===== config.mk =====
export PLATFORM = asap7
export DESIGN_NAME = uart_hex_display
export DESIGN_NICKNAME = d
export VERILOG_FILES = /design/src/rtl/uart_hex_display.sv
export SDC_FILE = /design/constraint.sdc
export NUM_CORES = 1
export LEC_CHECK = 0
export ABC_CLOCK_PERIOD_IN_PS = 1030
export BUFFER_PORTS_ARGS = -buffer_cell BUFx2_ASAP7_75t_R
export CELL_PAD_IN_SITES_DETAIL_PLACEMENT = 1
export CELL_PAD_IN_SITES_GLOBAL_PLACEMENT = 1
export CORE_UTILIZATION = 30
export CORNER = WC
export DETAILED_ROUTE_END_ITERATION = 8
export HOLD_SLACK_MARGIN = 6.0
export PLACE_DENSITY = 0.64
export RECOVER_POWER = 50
export SETUP_SLACK_MARGIN = 2.0
export SLEW_MARGIN = 20
export SYNTH_ARGS = -nofsm -noshare
export SYNTH_HDL_FRONTEND = slang
export SYNTH_SLANG_ARGS = --single-unit

===== constraint.sdc =====
# times in ps, capacitances in fF
create_clock -name clk -period 1030 [get_ports clk]
set_input_delay 103 -clock clk [delete_from_list [all_inputs] [get_ports clk]]
set_output_delay 103 -clock clk [all_outputs]
set_load 5 [all_outputs]

===== src/rtl/uart_hex_display.sv =====
// UART glue: decodes received ASCII hex into a shift-in display buffer, echoes every byte,
// and scans a common-anode 7-segment display. Define HEX_DISP_LZ_BLANK_EN for leading-zero blanking.
module uart_hex_display #(
    parameter int NDIG        = 4,
    parameter int REFRESH_DIV = 50000,
    parameter int DBIT        = 8
) (
    input  logic                clk,
    input  logic                rst_n,
    input  logic [DBIT-1:0]     rx_data,
    input  logic                rx_valid,
    output logic                tx_start,
    output logic [DBIT-1:0]     tx_data,
    input  logic                tx_done,
    output logic [6:0]          seg,
    output logic [NDIG-1:0]     an,
    output logic [4*NDIG-1:0]   value,
    output logic                echo_ovf
);

    localparam int IDX_W = (NDIG > 1) ? $clog2(NDIG) : 1;
    localparam int CNT_W = $clog2(REFRESH_DIV);
    localparam logic [NDIG-1:0] AN_RST = ~(NDIG'(1));

    typedef enum logic [1:0] {S_IDLE, S_SEND, S_WAIT} state_t;

    function automatic logic [6:0] glyph(input logic [3:0] n);
        logic [6:0] g;
        g = 7'b1000000;
        case (n)
            4'h0: g = 7'b1000000;
            4'h1: g = 7'b1111001;
            4'h2: g = 7'b0100100;
            4'h3: g = 7'b0110000;
            4'h4: g = 7'b0011001;
            4'h5: g = 7'b0010010;
            4'h6: g = 7'b0000010;
            4'h7: g = 7'b1111000;
            4'h8: g = 7'b0000000;
            4'h9: g = 7'b0010000;
            4'hA: g = 7'b0001000;
            4'hB: g = 7'b0000011;
            4'hC: g = 7'b1000110;
            4'hD: g = 7'b0100001;
            4'hE: g = 7'b0000110;
            4'hF: g = 7'b0001110;
            default: g = 7'b1000000;
        endcase
        return g;
    endfunction

    state_t              r_state;
    state_t              w_state_next;
    logic [DBIT-1:0]     r_tx_data;
    logic                r_echo_ovf;
    logic [4*NDIG-1:0]   r_value;
    logic [CNT_W-1:0]    r_refresh_cnt;
    logic [IDX_W-1:0]    r_digit_idx;
    logic [NDIG-1:0]     r_an;
    logic [6:0]          r_seg;

    logic                w_hex_valid;
    logic                w_clear;
    logic [3:0]          w_rx_nibble;
    logic [3:0]          w_cur_nibble;
    logic [NDIG-1:0]     w_an_next;
    logic                w_blank;

    // NOTE: every signal written in always_comb gets a default first, so no path infers a latch.
    always_comb begin
        w_hex_valid = 1'b0;
        w_clear     = 1'b0;
        w_rx_nibble = 4'h0;
        if (rx_data >= DBIT'(8'h30) && rx_data <= DBIT'(8'h39)) begin
            w_hex_valid = 1'b1;
            w_rx_nibble = rx_data[3:0];
        end else if ((rx_data >= DBIT'(8'h41) && rx_data <= DBIT'(8'h46)) ||
                     (rx_data >= DBIT'(8'h61) && rx_data <= DBIT'(8'h66))) begin
            w_hex_valid = 1'b1;
            w_rx_nibble = rx_data[3:0] + 4'd9;
        end else if (rx_data == DBIT'(8'h0D) || rx_data == DBIT'(8'h1B)) begin
            w_clear = 1'b1;
        end
    end

    // NOTE: sequential state uses non-blocking assignments so all registers update together.
    always_ff @(posedge clk or negedge rst_n) begin
        if (!rst_n) begin
            r_value <= '0;
        end else if (rx_valid) begin
            if (w_hex_valid)
                r_value <= {r_value[4*NDIG-5:0], w_rx_nibble};
            else if (w_clear)
                r_value <= '0;
        end
    end

    always_ff @(posedge clk or negedge rst_n) begin
        if (!rst_n)
            r_state <= S_IDLE;
        else
            r_state <= w_state_next;
    end

    always_comb begin
        w_state_next = r_state;
        case (r_state)
            S_IDLE:  if (rx_valid) w_state_next = S_SEND;
            S_SEND:  w_state_next = S_WAIT;
            S_WAIT:  if (tx_done) w_state_next = S_IDLE;
            default: w_state_next = S_IDLE;
        endcase
    end

    // Bytes arriving while an echo is in flight are still decoded but never echoed.
    always_ff @(posedge clk or negedge rst_n) begin
        if (!rst_n) begin
            r_tx_data  <= '0;
            r_echo_ovf <= 1'b0;
        end else if (rx_valid) begin
            if (r_state == S_IDLE)
                r_tx_data <= rx_data;
            else
                r_echo_ovf <= 1'b1;
        end
    end

    always_ff @(posedge clk or negedge rst_n) begin
        if (!rst_n) begin
            r_refresh_cnt <= '0;
            r_digit_idx   <= '0;
        end else if (r_refresh_cnt == CNT_W'(REFRESH_DIV - 1)) begin
            r_refresh_cnt <= '0;
            r_digit_idx   <= (r_digit_idx == IDX_W'(NDIG - 1)) ? '0 : r_digit_idx + IDX_W'(1);
        end else begin
            r_refresh_cnt <= r_refresh_cnt + CNT_W'(1);
        end
    end

    always_comb begin
        w_cur_nibble = 4'h0;
        w_an_next    = '1;
        for (int i = 0; i < NDIG; i++) begin
            if (IDX_W'(i) == r_digit_idx) begin
                w_cur_nibble = r_value[4*i +: 4];
                w_an_next[i] = 1'b0;
            end
        end
    end

`ifdef HEX_DISP_LZ_BLANK_EN
    // Walk from the top digit down; a digit is blank when it and everything above it are zero.
    always_comb begin
        logic w_upper_zero;
        w_upper_zero = 1'b1;
        w_blank      = 1'b0;
        for (int i = NDIG - 1; i > 0; i--) begin
            w_upper_zero = w_upper_zero & (r_value[4*i +: 4] == 4'h0);
            if (IDX_W'(i) == r_digit_idx)
                w_blank = w_upper_zero;
        end
    end
`else
    assign w_blank = 1'b0;
`endif

    always_ff @(posedge clk or negedge rst_n) begin
        if (!rst_n) begin
            r_an  <= AN_RST;
            r_seg <= 7'b1000000;
        end else begin
            r_an  <= w_an_next;
            r_seg <= w_blank ? 7'b1111111 : glyph(w_cur_nibble);
        end
    end

    assign tx_start = (r_state == S_SEND);
    assign tx_data  = r_tx_data;
    assign echo_ovf = r_echo_ovf;
    assign value    = r_value;
    assign an       = r_an;
    assign seg      = r_seg;

endmodule


=== Yosys cells after proc, flatten, opt, wreduce, memory -nomap -nowiden ===
Memories as Yosys holds them, arrays and structs flattened. A register that Yosys moved wholly into a read port is not among the register bits.
Cells that the tools add are included.
W data, S select, Z words.

* $add $sub $neg: 3
* Order comparisons: 6
* Equality and inequality tests: 11
* Muxes and demuxes: 22
* Bitwise operators: 1
* Reduce and logical (&&, ||, !) cells: 13

{| class="wikitable"
|+ Operator list
! kind !! number
|-
| $mux W16 || 3
|-
| $mux W4 || 6
|-
| $add A16 B1 Y16 const B || 1
|-
| $eq A16 B16 Y1 const B || 1
|-
| $ge A8 B7 Y1 const B || 2
|-
| $le A8 B7 Y1 const B || 2
|-
| $mux W1 || 9
|-
| $eq A8 B4 Y1 const B || 1
|-
| $eq A8 B5 Y1 const B || 1
|-
| $ge A8 B6 Y1 const B || 1
|-
| $le A8 B6 Y1 const B || 1
|-
| $reduce_and A2 Y1 || 4
|-
| $mux W2 || 3
|-
| $pmux W2 S3 || 1
|-
| $add A4 B4 Y4 const B || 1
|-
| $eq A2 B2 Y1 const A || 2
|-
| $eq A2 B2 Y1 const B || 2
|-
| $logic_not A2 Y1 || 2
|-
| $ne A2 B2 Y1 const B || 2
|-
| $logic_and A1 B1 Y1 || 3
|-
| $add A2 B1 Y2 const B || 1
|-
| $eq A1 B2 Y1 const A || 1
|-
| $eq A2 B1 Y1 const B || 1
|-
| $logic_or A1 B1 Y1 || 2
|-
| other kinds (3) || 3
|}

* Register bits after elaboration: 49
* Bits in read-only memories: 112
* Bits of input ports: 12
* Logic and storage cells: 64
* Memories: 1

{| class="wikitable"
|+ Memories
! memory !! words !! width !! read ports !! clocked after Yosys merged registers in !! write ports !! RTL line !! source
|-
| (no name shown) || 16 || 7 || 1 || 1 || 0 || 30 || <nowiki>case (n)</nowiki>
|}

=== Longest topological paths before layout ===
Gate-level depths: netlist (run 1).

* Depth in word-level cells: 7
* Depth in mapped cells: 8
* Mapped depth without buffers: 5

=== Worst setup path before layout (run 1) ===
Ideal clock, no wire load.

* Path type: flip-flop to flip-flop
* Start point: register r_refresh_cnt[0]
* End point: register r_refresh_cnt[14]
* Arrival: 470.7 ps
* Required time: 995.9 ps
* Setup slack: 525.1 ps
* Stages on the path, launching flop included: 6
* Cells stage by stage: DFFASRHQNx1 OR5x2 OR5x2 OR4x1 XOR2x2 AND2x2

* Word-level cells in the longest chain between the ends: 2

{| class="wikitable"
|+ Ends and longest elaborated chain
! item !! RTL line !! source
|-
| start: declaration || 57 || <nowiki>logic [CNT_W-1:0] r_refresh_cnt;</nowiki>
|-
| start signal: assignment || 136 || <nowiki>r_refresh_cnt <= r_refresh_cnt + CNT_W'(1);</nowiki>
|-
| $add A16 B1 Y16 / $eq A16 B16 Y1 (equally long branches) || 136, 132 ||
|-
| $mux W16 (*) || 132 || <nowiki>end else if (r_refresh_cnt == CNT_W'(REFRESH_DIV - 1)) begin</nowiki>
|}

Every way passes the cells marked *; elsewhere a longest branch is shown, timed or not.
A chain may end at the register's enable or synchronous reset.

=== Final worst setup path (run 1) ===
Ends and elaborated chain as after synthesis.

==> flow_metrics.env, run 1 <==
export IMPL_cp_arrival_ps=588
export IMPL_skew_ps=7.63
export IMPL_die_height_microns=13.9
export IMPL_initial_core_util_pct=30.9
export IMPL_place_area_sq_um=50.4
export IMPL_hold_viol=0
export IMPL_core_sq_um=138
export IMPL_area_growth_pct=20.3
export IMPL_finalSetupViolations=0
export IMPL_worstSetupPathType="register to register"
export IMPL_syn_inst=293
export IMPL_max_slew_margin_pct=33.5
export IMPL_layout_drive_gt1_share_pct=30.6
export IMPL_num_vias=2843
export IMPL_setup_tns_ps=0
export IMPL_final_cell_mix="DFFASRHQNx1 (56), TIEHIx1 (56), INVx1 (55)"
export IMPL_required_ps=1097
export IMPL_die_w_microns=13.9
export IMPL_cts_tree="done"
export IMPL_htree_levels=2
export IMPL_place_congestion=0.504
export IMPL_layout_cells_non_filler=481
export IMPL_slew_viol_final=0
export IMPL_cts_setup_buffers=0
export IMPL_cts_inserted_buffers=5
export IMPL_vias_per_cell=5.91
export IMPL_num_fill_cells=830
export IMPL_placedCellCount=473
export IMPL_max_cap_viol_count=0
export IMPL_synthesis_area_sq_um=42.7
export IMPL_fmaxAchievable_mhz=1920
export IMPL_antenna_left=0
export IMPL_cts_hold_buf=0
export IMPL_cts_resized=0
export IMPL_regToRegSetupSlack_ps=508
export IMPL_port_buffers=48
export IMPL_cp_max_fo=6
export IMPL_cts_sinks=56
export IMPL_hold_class="input port to register"
export IMPL_power_density_mw_per_mm2=3230
export IMPL_synth_cell_type_count=33
export IMPL_clk_latency_ps=88
export IMPL_grt_pass1_wl_microns=1340
export IMPL_antenna_cells=0
export IMPL_end_kind="register"
export IMPL_rows=43
export IMPL_post_route_util_pct=37.2
export IMPL_dieArea_sq_um=194
export IMPL_p_leak_nw=481
export IMPL_yosysSeqAreaShare_pct=49.8
export IMPL_hpwl_microns=604
export IMPL_first_iter_violations=71
export IMPL_yosysWarnings=1
export IMPL_grt_pass1_vias=2814
export IMPL_peakVddDrop_v=0.000906
export IMPL_power_mw=0.166
export IMPL_ys_seq_elements=56
export IMPL_boundaryPins=49
export IMPL_grt_usage_pct=5.27
export IMPL_finalWirelength_microns=797
export IMPL_layout_min_cycle_time_ps=522
export IMPL_cts_max_path_buffers=2
export IMPL_remaining_drc_errors=0
export IMPL_period_share_pct=50.6
export IMPL_clk_pin_slew_ps=49
export IMPL_cts_root_buf="BUFx4"
export IMPL_rsz0062_at_grt="no"
export IMPL_status="finished, final reports clean"
export IMPL_nets=406
export IMPL_multi_input_area_sq_um=18.2
export IMPL_grt_overflow_total=0
export IMPL_final_design_area_no_fill_sq_um=51.3
export IMPL_syn_avg_cell_area_sq_um=0.146
export IMPL_grt_max_degree=31
export IMPL_routedWlPerCell_microns=1.66
export IMPL_critPathLaunchType="register"
export IMPL_postSynth_asyncResetShare_pct=100
export IMPL_synth_ff_type="DFFASRHQNx1"
export IMPL_seq_area_sq_um=21.2
export IMPL_tightest_slew_ps=213
export IMPL_drt_first_pass_iters=2
worst max-delay path, cell delays in order (launching register included):
cell and delay (ps):
DFFASRHQNx1 125, OR5x2 111, OR5x2 102, OR4x1 77, XOR2x2 57, AND2x2 28
registers in the layout, summed over array words and instances (netlist names):
signal	flops
tx_data	8
value	16
r_digit_idx	2
r_refresh_cnt	16
seg	7
echo_ovf	1
r_state	2
an	4
through the flow:
stage	hold WS, ps	setup slack (ps)
after global routing	39.2	495
after floorplan	60.2	525
after global placement	86.2	515
after detailed placement	89.2	510
after CTS	26.3	508
final	44.1	508
logic make-up after synthesis:
kind of cell    after synthesis  synth area share (%)
compound gates               60                  16.7
flops                        56                  49.8
other cells                   1                 0.103
simple gates                 98                  21.2
xor+xnor                     12                  4.51
fa+ha+maj                     1                 0.308
buf+inv                      65                  7.38
power by group:
group	leakage (nW)	total [mW]	switching, mW	internal (mW)
clock network	16.4	0.0281	0.0169	0.0113
registers	125	0.0644	0.00835	0.0559
logic	340	0.0730	0.0436	0.0291
cells in the mapped netlist, drive strengths merged (5+ instances only):
cell type	number	area share [%]
NOR2	10	2.1
OR4	7	1.7
AND3	7	1.4
OR2	8	1.6
OA21	7	1.7
OR3	21	4.3
BUF	10	1.7
INV	55	5.6
AO211	5	2.7
DFFASRHQN	56	50
AO21	17	3.5
NAND2	14	2.9
XNOR2	9	3.4
AND2	18	3.7
AND4	6	1.4
OA211	8	2.2
OAI21	17	4.6
final timing paths:
kind | start | end | cells after the start
max | r_refresh_cnt[0] | r_refresh_cnt[14] | 5
min | tx_done | r_state[1] | 3
max reg2reg | r_refresh_cnt[0] | r_refresh_cnt[14] | 5
min reg2reg | value[8] | value[12] | 1
max in group asynchronous | rst_n | tx_data[6] | 2
min in group asynchronous | rst_n | seg[4] | 1
cell type report:
type | count | area share [%]
inverters | 55 | 4.69
well taps | 86 | 4.88
clock buffers | 6 | 1.39
tie cells | 56 | 4.77
multi-input cells | 171 | 35.5
repair buffers | 49 | 6.96
flip-flops and latches | 56 | 41.4
clock inverters | 2 | 0.426
routing by layer:
metal  routed length [microns]  up-vias  part of all wire [%]  track usage, %
M7                           0        -                     0               0
M6                           0        0                     0               0
M5                          23        0                   2.9            1.50
M4                          48       27                   6.0            1.87
M3                         394      105                    49            10.7
M2                         330     1600                    41            11.7
M1                           -     1111                     -               -
Power figures use the tool's default switching activity.
==> inputs of run 2 (changes only) <==
Settings changed: ABC_CLOCK_PERIOD_IN_PS 1030 to 485.
Clock period 1030 ps to 485 ps, I/O delays scaled along.
==> run 2 against run 1 <==
Via count is 2.3% higher. Register-to-register slack worse by 480 ps. Critical endpoint unchanged. Die area stayed put. Sequential cell count stayed put. Worst hold slack worse by 31 ps. Count of clock-buffer cells in the layout is 1 higher. Non-clock buffer count is 15 higher. Critical path depth stayed put.
==> flow_metrics.env, run 2 (same netlist as run 1, synthesis figures left out) <==
export IMPL_cp_max_fo=3
export IMPL_post_route_util_pct=38.1
export IMPL_num_vias=2909
export IMPL_nets=421
export IMPL_grt_usage_pct=5.25
export IMPL_end_kind="register"
export IMPL_peakVddDrop_v=0.00187
export IMPL_power_density_mw_per_mm2=6760
export IMPL_rows=43
export IMPL_htree_levels=2
export IMPL_die_height_microns=13.9
export IMPL_crit_chain="OR5x2, OR5x2, OR4x1, XOR2x2, AND2x2"
export IMPL_clk_latency_ps=88
export IMPL_placedCellCount=485
export IMPL_tightest_slew_ps=295
export IMPL_final_design_area_no_fill_sq_um=52.5
export IMPL_slew_viol_final=0
export IMPL_p_leak_nw=506
export IMPL_boundaryPins=49
export IMPL_layout_min_cycle_time_ps=460
export IMPL_finalWirelength_microns=805
export IMPL_area_growth_pct=23.1
export IMPL_place_area_sq_um=51.3
export IMPL_drt_first_pass_iters=4
export IMPL_status="finished, final reports clean"
export IMPL_slowest_stage="DFFASRHQNx1"
export IMPL_die_w_microns=13.9
export IMPL_intPower_mw=0.209
export IMPL_core_sq_um=138
export IMPL_switchingPower_mw=0.145
export IMPL_hold_viol=0
export IMPL_first_iter_violations=47
export IMPL_remaining_drc_errors=0
export IMPL_vias_per_cell=5.86
export IMPL_dieArea_sq_um=194
export IMPL_layout_drive_gt1_share_pct=33.2
export IMPL_required_ps=551
export IMPL_power_frac_clock_pct=17.8
export IMPL_hold_class="input port to register"
export IMPL_cts_sinks=56
export IMPL_seq_area_sq_um=21.2
export IMPL_max_cap_viol_count=0
export IMPL_pwr_share_comb_pct=43.7
export IMPL_period_share_pct=94.8
export IMPL_worstSetupPathType="register to register"
export IMPL_cts_resized=0
export IMPL_layout_commonest_cell="BUFx2"
export IMPL_power_frac_seq_pct=38.5
export IMPL_finalSetupViolations=0
export IMPL_wl_m2_microns=333
export IMPL_cts_tree="done"
export IMPL_layout_cells_non_filler=496
export IMPL_p_sw_share_pct=40.9
export IMPL_antenna_cells=0
export IMPL_max_slew_margin_pct=7.87
export IMPL_critPathLaunchType="register"
export IMPL_grt_pass1_vias=2769
export IMPL_power_mw=0.355
export IMPL_grt_max_degree=44
export IMPL_routedWlPerCell_microns=1.62
export IMPL_cp_common_cell="OR5x2"
export IMPL_m4RoutedLength_microns=61
export IMPL_grt_overflow_total=0
export IMPL_rsz0062_at_grt="no"
export IMPL_skew_ps=6.03
export IMPL_cp_arrival_ps=526
export IMPL_multi_input_area_sq_um=18.2
export IMPL_max_stage_delay_ps=102
export IMPL_cts_inserted_buffers=5
export IMPL_antenna_left=0
export IMPL_m3_length_microns=385
export IMPL_cts_max_path_buffers=2
export IMPL_place_congestion=0.512
export IMPL_final_cell_mix="BUFx2 (64), DFFASRHQNx1 (56), TIEHIx1 (56)"
export IMPL_fmaxAchievable_mhz=2180
export IMPL_holdWs_ps=12.9
export IMPL_cts_root_buf="BUFx4"
export IMPL_port_buffers=48
export IMPL_grt_pass1_wl_microns=1330
export IMPL_num_fill_cells=858
export IMPL_hpwl_microns=617
export IMPL_clk_pin_slew_ps=47
export IMPL_initial_core_util_pct=30.9
-- run 2: changes by cell type in the layout (fill, tap and decap cells not counted), sizes merged --
cell	before	now
INV	57	56
BUF	55	71
-- run 2: layout make-up --
class,instances,share of cell area [%]
sequential,56,40.4
multi-input combinational,171,34.7
timing repair buffer,64,8.89
tap,86,4.78
tie,56,4.67
inverter,55,4.58
clock buffer,7,1.69
clock inverter,1,0.222
-- run 2: power groups by stage --
stage	sequential, mW	clock, mW	combinational [mW]
after global placement	0.140	0	0.155
after floorplan	0.136	0	0.120
after global routing	0.139	0.0680	0.163
after detailed placement	0.140	0	0.156
after CTS	0.137	0.0644	0.157
final	0.137	0.0630	0.155
-- run 2: path summary, 6_finish.rpt --
| kind | from | endpoint | slack (ps) | cells after the start |
|---|---|---|---|---|
| worst min-delay path | tx_done | r_state[1] | 13 | 4 |
| max in group asynchronous | rst_n | tx_data[1] | 268 | 3 |
| worst max register to register | r_refresh_cnt[3] | r_refresh_cnt[14] | 25 | 5 |
| worst max-delay path | r_refresh_cnt[3] | r_refresh_cnt[14] | 25 | 5 |
| worst min register to register | value[8] | value[12] | 85 | 1 |
| min in group asynchronous | rst_n | seg[5] | 37 | 2 |
-- run 2: worst max-delay path, delay by kind of cell, from the launching register on --
kind,cells,cell delay (ps)
XOR/XNOR,1,55
flip-flops,1,102
AND/OR/NAND/NOR,4,281
-- run 2: metrics by stage --
stage	TNS [ps]	setup slack, ps
2_1_floorplan	-9.19	-9.19
4_1_cts	0	24.6
3_5_place_dp	0	26.0
3_3_place_gp	0	35.2
6_report	0	25.2
5_1_grt	0	14.3
-- run 2: metal layers --
layer	track usage [%]	vias up	part of all wire [%]
M7	0	-	0
M6	0	0	0
M5	1.54	0	3.1
M4	2.52	27	7.6
M3	10.3	108	48
M2	11.4	1633	41
M1	-	1141	-
-- run 2: repair_timing --
| action | in CTS | in global routing |
|---|---|---|
| setup buffers | 0 | 0 |
| endpoints found under the hold margin | 43 | 0 |
| hold buffers | 3 | 0 |
==> inputs of run 3 (changes only) <==
Settings changed: CTS_BUF_LIST from default to BUFx4_ASAP7_75t_R BUFx8_ASAP7_75t_R, HOLD_SLACK_MARGIN 6.0 to default.
==> run 3 against run 2 <==
Worst hold slack gained 0.30 ps. Via count grew 0.10%. Cell area shrank 0.28%. Power shrank 1.8%. Non-clock buffer count is the same. Largest power group unchanged. Highest routed layer unchanged.
==> flow_metrics.env, run 3 (same netlist as run 1, synthesis figures left out) <==
export IMPL_htree_levels=2
export IMPL_r2r_end="r_refresh_cnt[14]"
export IMPL_rsz0062_at_grt="no"
export IMPL_die_height_microns=13.9
export IMPL_grt_pass1_wl_microns=1330
export IMPL_cts_root_buf="BUFx4"
export IMPL_holdWs_ps=13.2
export IMPL_hold_viol=0
export IMPL_reg2reg_depth=5
export IMPL_clk_latency_ps=88
export IMPL_power_density_mw_per_mm2=6650
export IMPL_period_share_pct=94.9
export IMPL_first_iter_violations=53
export IMPL_cp_arrival_ps=526
export IMPL_layout_commonest_cell="BUFx2"
export IMPL_required_ps=551
export IMPL_final_cell_mix="BUFx2 (64), DFFASRHQNx1 (56), TIEHIx1 (56)"
export IMPL_cts_tree="done"
export IMPL_layout_min_cycle_time_ps=460
export IMPL_finalWirelength_microns=805
export IMPL_wl_m2_microns=334
export IMPL_m3_length_microns=386
export IMPL_hold_path_end="r_state[1]"
export IMPL_hpwl_microns=617
export IMPL_end_kind="register"
export IMPL_num_vias=2912
export IMPL_remaining_drc_errors=0
export IMPL_cts_sinks=56
export IMPL_area_growth_pct=22.7
export IMPL_hp_start="tx_done"
export IMPL_cts_max_path_buffers=2
export IMPL_antenna_left=0
export IMPL_max_cap_viol_count=0
export IMPL_cts_inserted_buffers=5
export IMPL_worstSetupPathType="register to register"
export IMPL_skew_ps=6.05
export IMPL_cp_max_fo=3
export IMPL_fmaxAchievable_mhz=2170
export IMPL_clk_pin_slew_ps=46
export IMPL_grt_pass1_vias=2769
export IMPL_p_sw_share_pct=41.6
export IMPL_setup_tns_ps=0
export IMPL_drt_first_pass_iters=3
export IMPL_status="finished, final reports clean"
export IMPL_critPathLaunchType="register"
export IMPL_cts_setup_buffers=0
export IMPL_max_slew_margin_pct=7.75
export IMPL_tightest_slew_ps=295
export IMPL_p_leak_nw=503
export IMPL_finalSetupViolations=0
export IMPL_layout_drive_gt1_share_pct=33.2
export IMPL_pwr_share_comb_pct=44.5
export IMPL_power_frac_clock_pct=16.3
export IMPL_vias_per_cell=5.87
export IMPL_regToRegSetupSlack_ps=25
export IMPL_min_path_cells=4
export IMPL_port_buffers=48
export IMPL_peakVddDrop_v=0.00187
export IMPL_switchingPower_mw=0.145
export IMPL_m4RoutedLength_microns=59
export IMPL_initial_core_util_pct=30.9
export IMPL_slew_viol_final=0
export IMPL_power_frac_seq_pct=39.2
export IMPL_grt_max_degree=44
export IMPL_routedWlPerCell_microns=1.62
export IMPL_antenna_cells=0
export IMPL_nets=421
export IMPL_dieArea_sq_um=194
export IMPL_boundaryPins=49
export IMPL_rows=43
export IMPL_hold_class="input port to register"
export IMPL_r2r_start="r_refresh_cnt[3]"
export IMPL_place_congestion=0.512
export IMPL_core_sq_um=138
export IMPL_grt_usage_pct=5.25
export IMPL_die_w_microns=13.9
export IMPL_intPower_mw=0.203
export IMPL_grt_overflow_total=0
-- run 3: cell types whose count changed in the layout (fill, tap and decap cells not counted) --
cell	previous run	this run
BUFx10	1	0
INVx2	0	1
-- run 3: how the worst max path moves through the flow --
stage / startpoint / cells after the start / end / slack, ps
6_report: r_refresh_cnt[3] / 5 / r_refresh_cnt[14] / 25
5_1_grt: r_refresh_cnt[3] / 5 / r_refresh_cnt[14] / 14
4_1_cts: r_refresh_cnt[3] / 5 / r_refresh_cnt[14] / 25
3_5_place_dp: r_refresh_cnt[3] / 5 / r_refresh_cnt[14] / 26
3_3_place_gp: r_refresh_cnt[3] / 5 / r_refresh_cnt[14] / 35
2_1_floorplan: r_refresh_cnt[1] / 5 / r_refresh_cnt[14] / -9
-- run 3: per-layer routing --
layer	vias up	share of wire, %	track usage [%]
M1	1141	-	-
M2	1643	41	11.4
M3	101	48	10.3
M4	27	7.3	2.52
M5	0	3.1	1.54
M6	0	0	0
M7	-	0	0
-- run 3: final cells by class --
type / count / area (sq um)
inverters: 55 / 2.41
fillers: 858 / 85.6
flip-flops and latches: 56 / 21.2
multi-input cells: 171 / 18.2
clock buffers: 6 / 0.685
well taps: 86 / 2.51
repair buffers: 64 / 4.67
tie cells: 56 / 2.45
clock inverters: 2 / 0.175
-- run 3: worst max-delay path, cell delays in order (launching register included) --
cell         delay (ps)
DFFASRHQNx1         102
OR5x2                93
OR5x2                91
OR4x1                68
XOR2x2               55
AND2x2               28
-- run 3: what timing repair did --
item                      4_1_cts  5_1_grt
gates resized for setup         0        0
hold endpoints to repair       40        0
hold buffers                    3        0
-- run 3: power groups by stage --
stage                     combinational, mW  clock, mW  sequential (mW)
after global placement                0.155          0            0.140
after CTS                             0.157     0.0583            0.137
after floorplan                       0.120          0            0.136
after global routing                  0.163     0.0617            0.139
final                                 0.155     0.0566            0.137
after detailed placement              0.156          0            0.140
-- run 3: metrics by stage --
stage | total power, mW | std cells | utilization (%) | worst slack [ps] | instance area (sq um)
2_1_floorplan | 0.256 | 348 | - | -9.19 | 45.1
3_3_place_gp | 0.295 | 485 | 37.2 | 35.2 | 51.3
3_5_place_dp | 0.296 | 485 | 37.2 | 26.0 | 51.3
4_1_cts | 0.352 | 496 | 38.0 | 24.6 | 52.4
5_1_grt | 0.363 | 496 | 38.0 | 14.3 | 52.4
6_report | 0.348 | 496 | 38.0 | 24.8 | 52.4
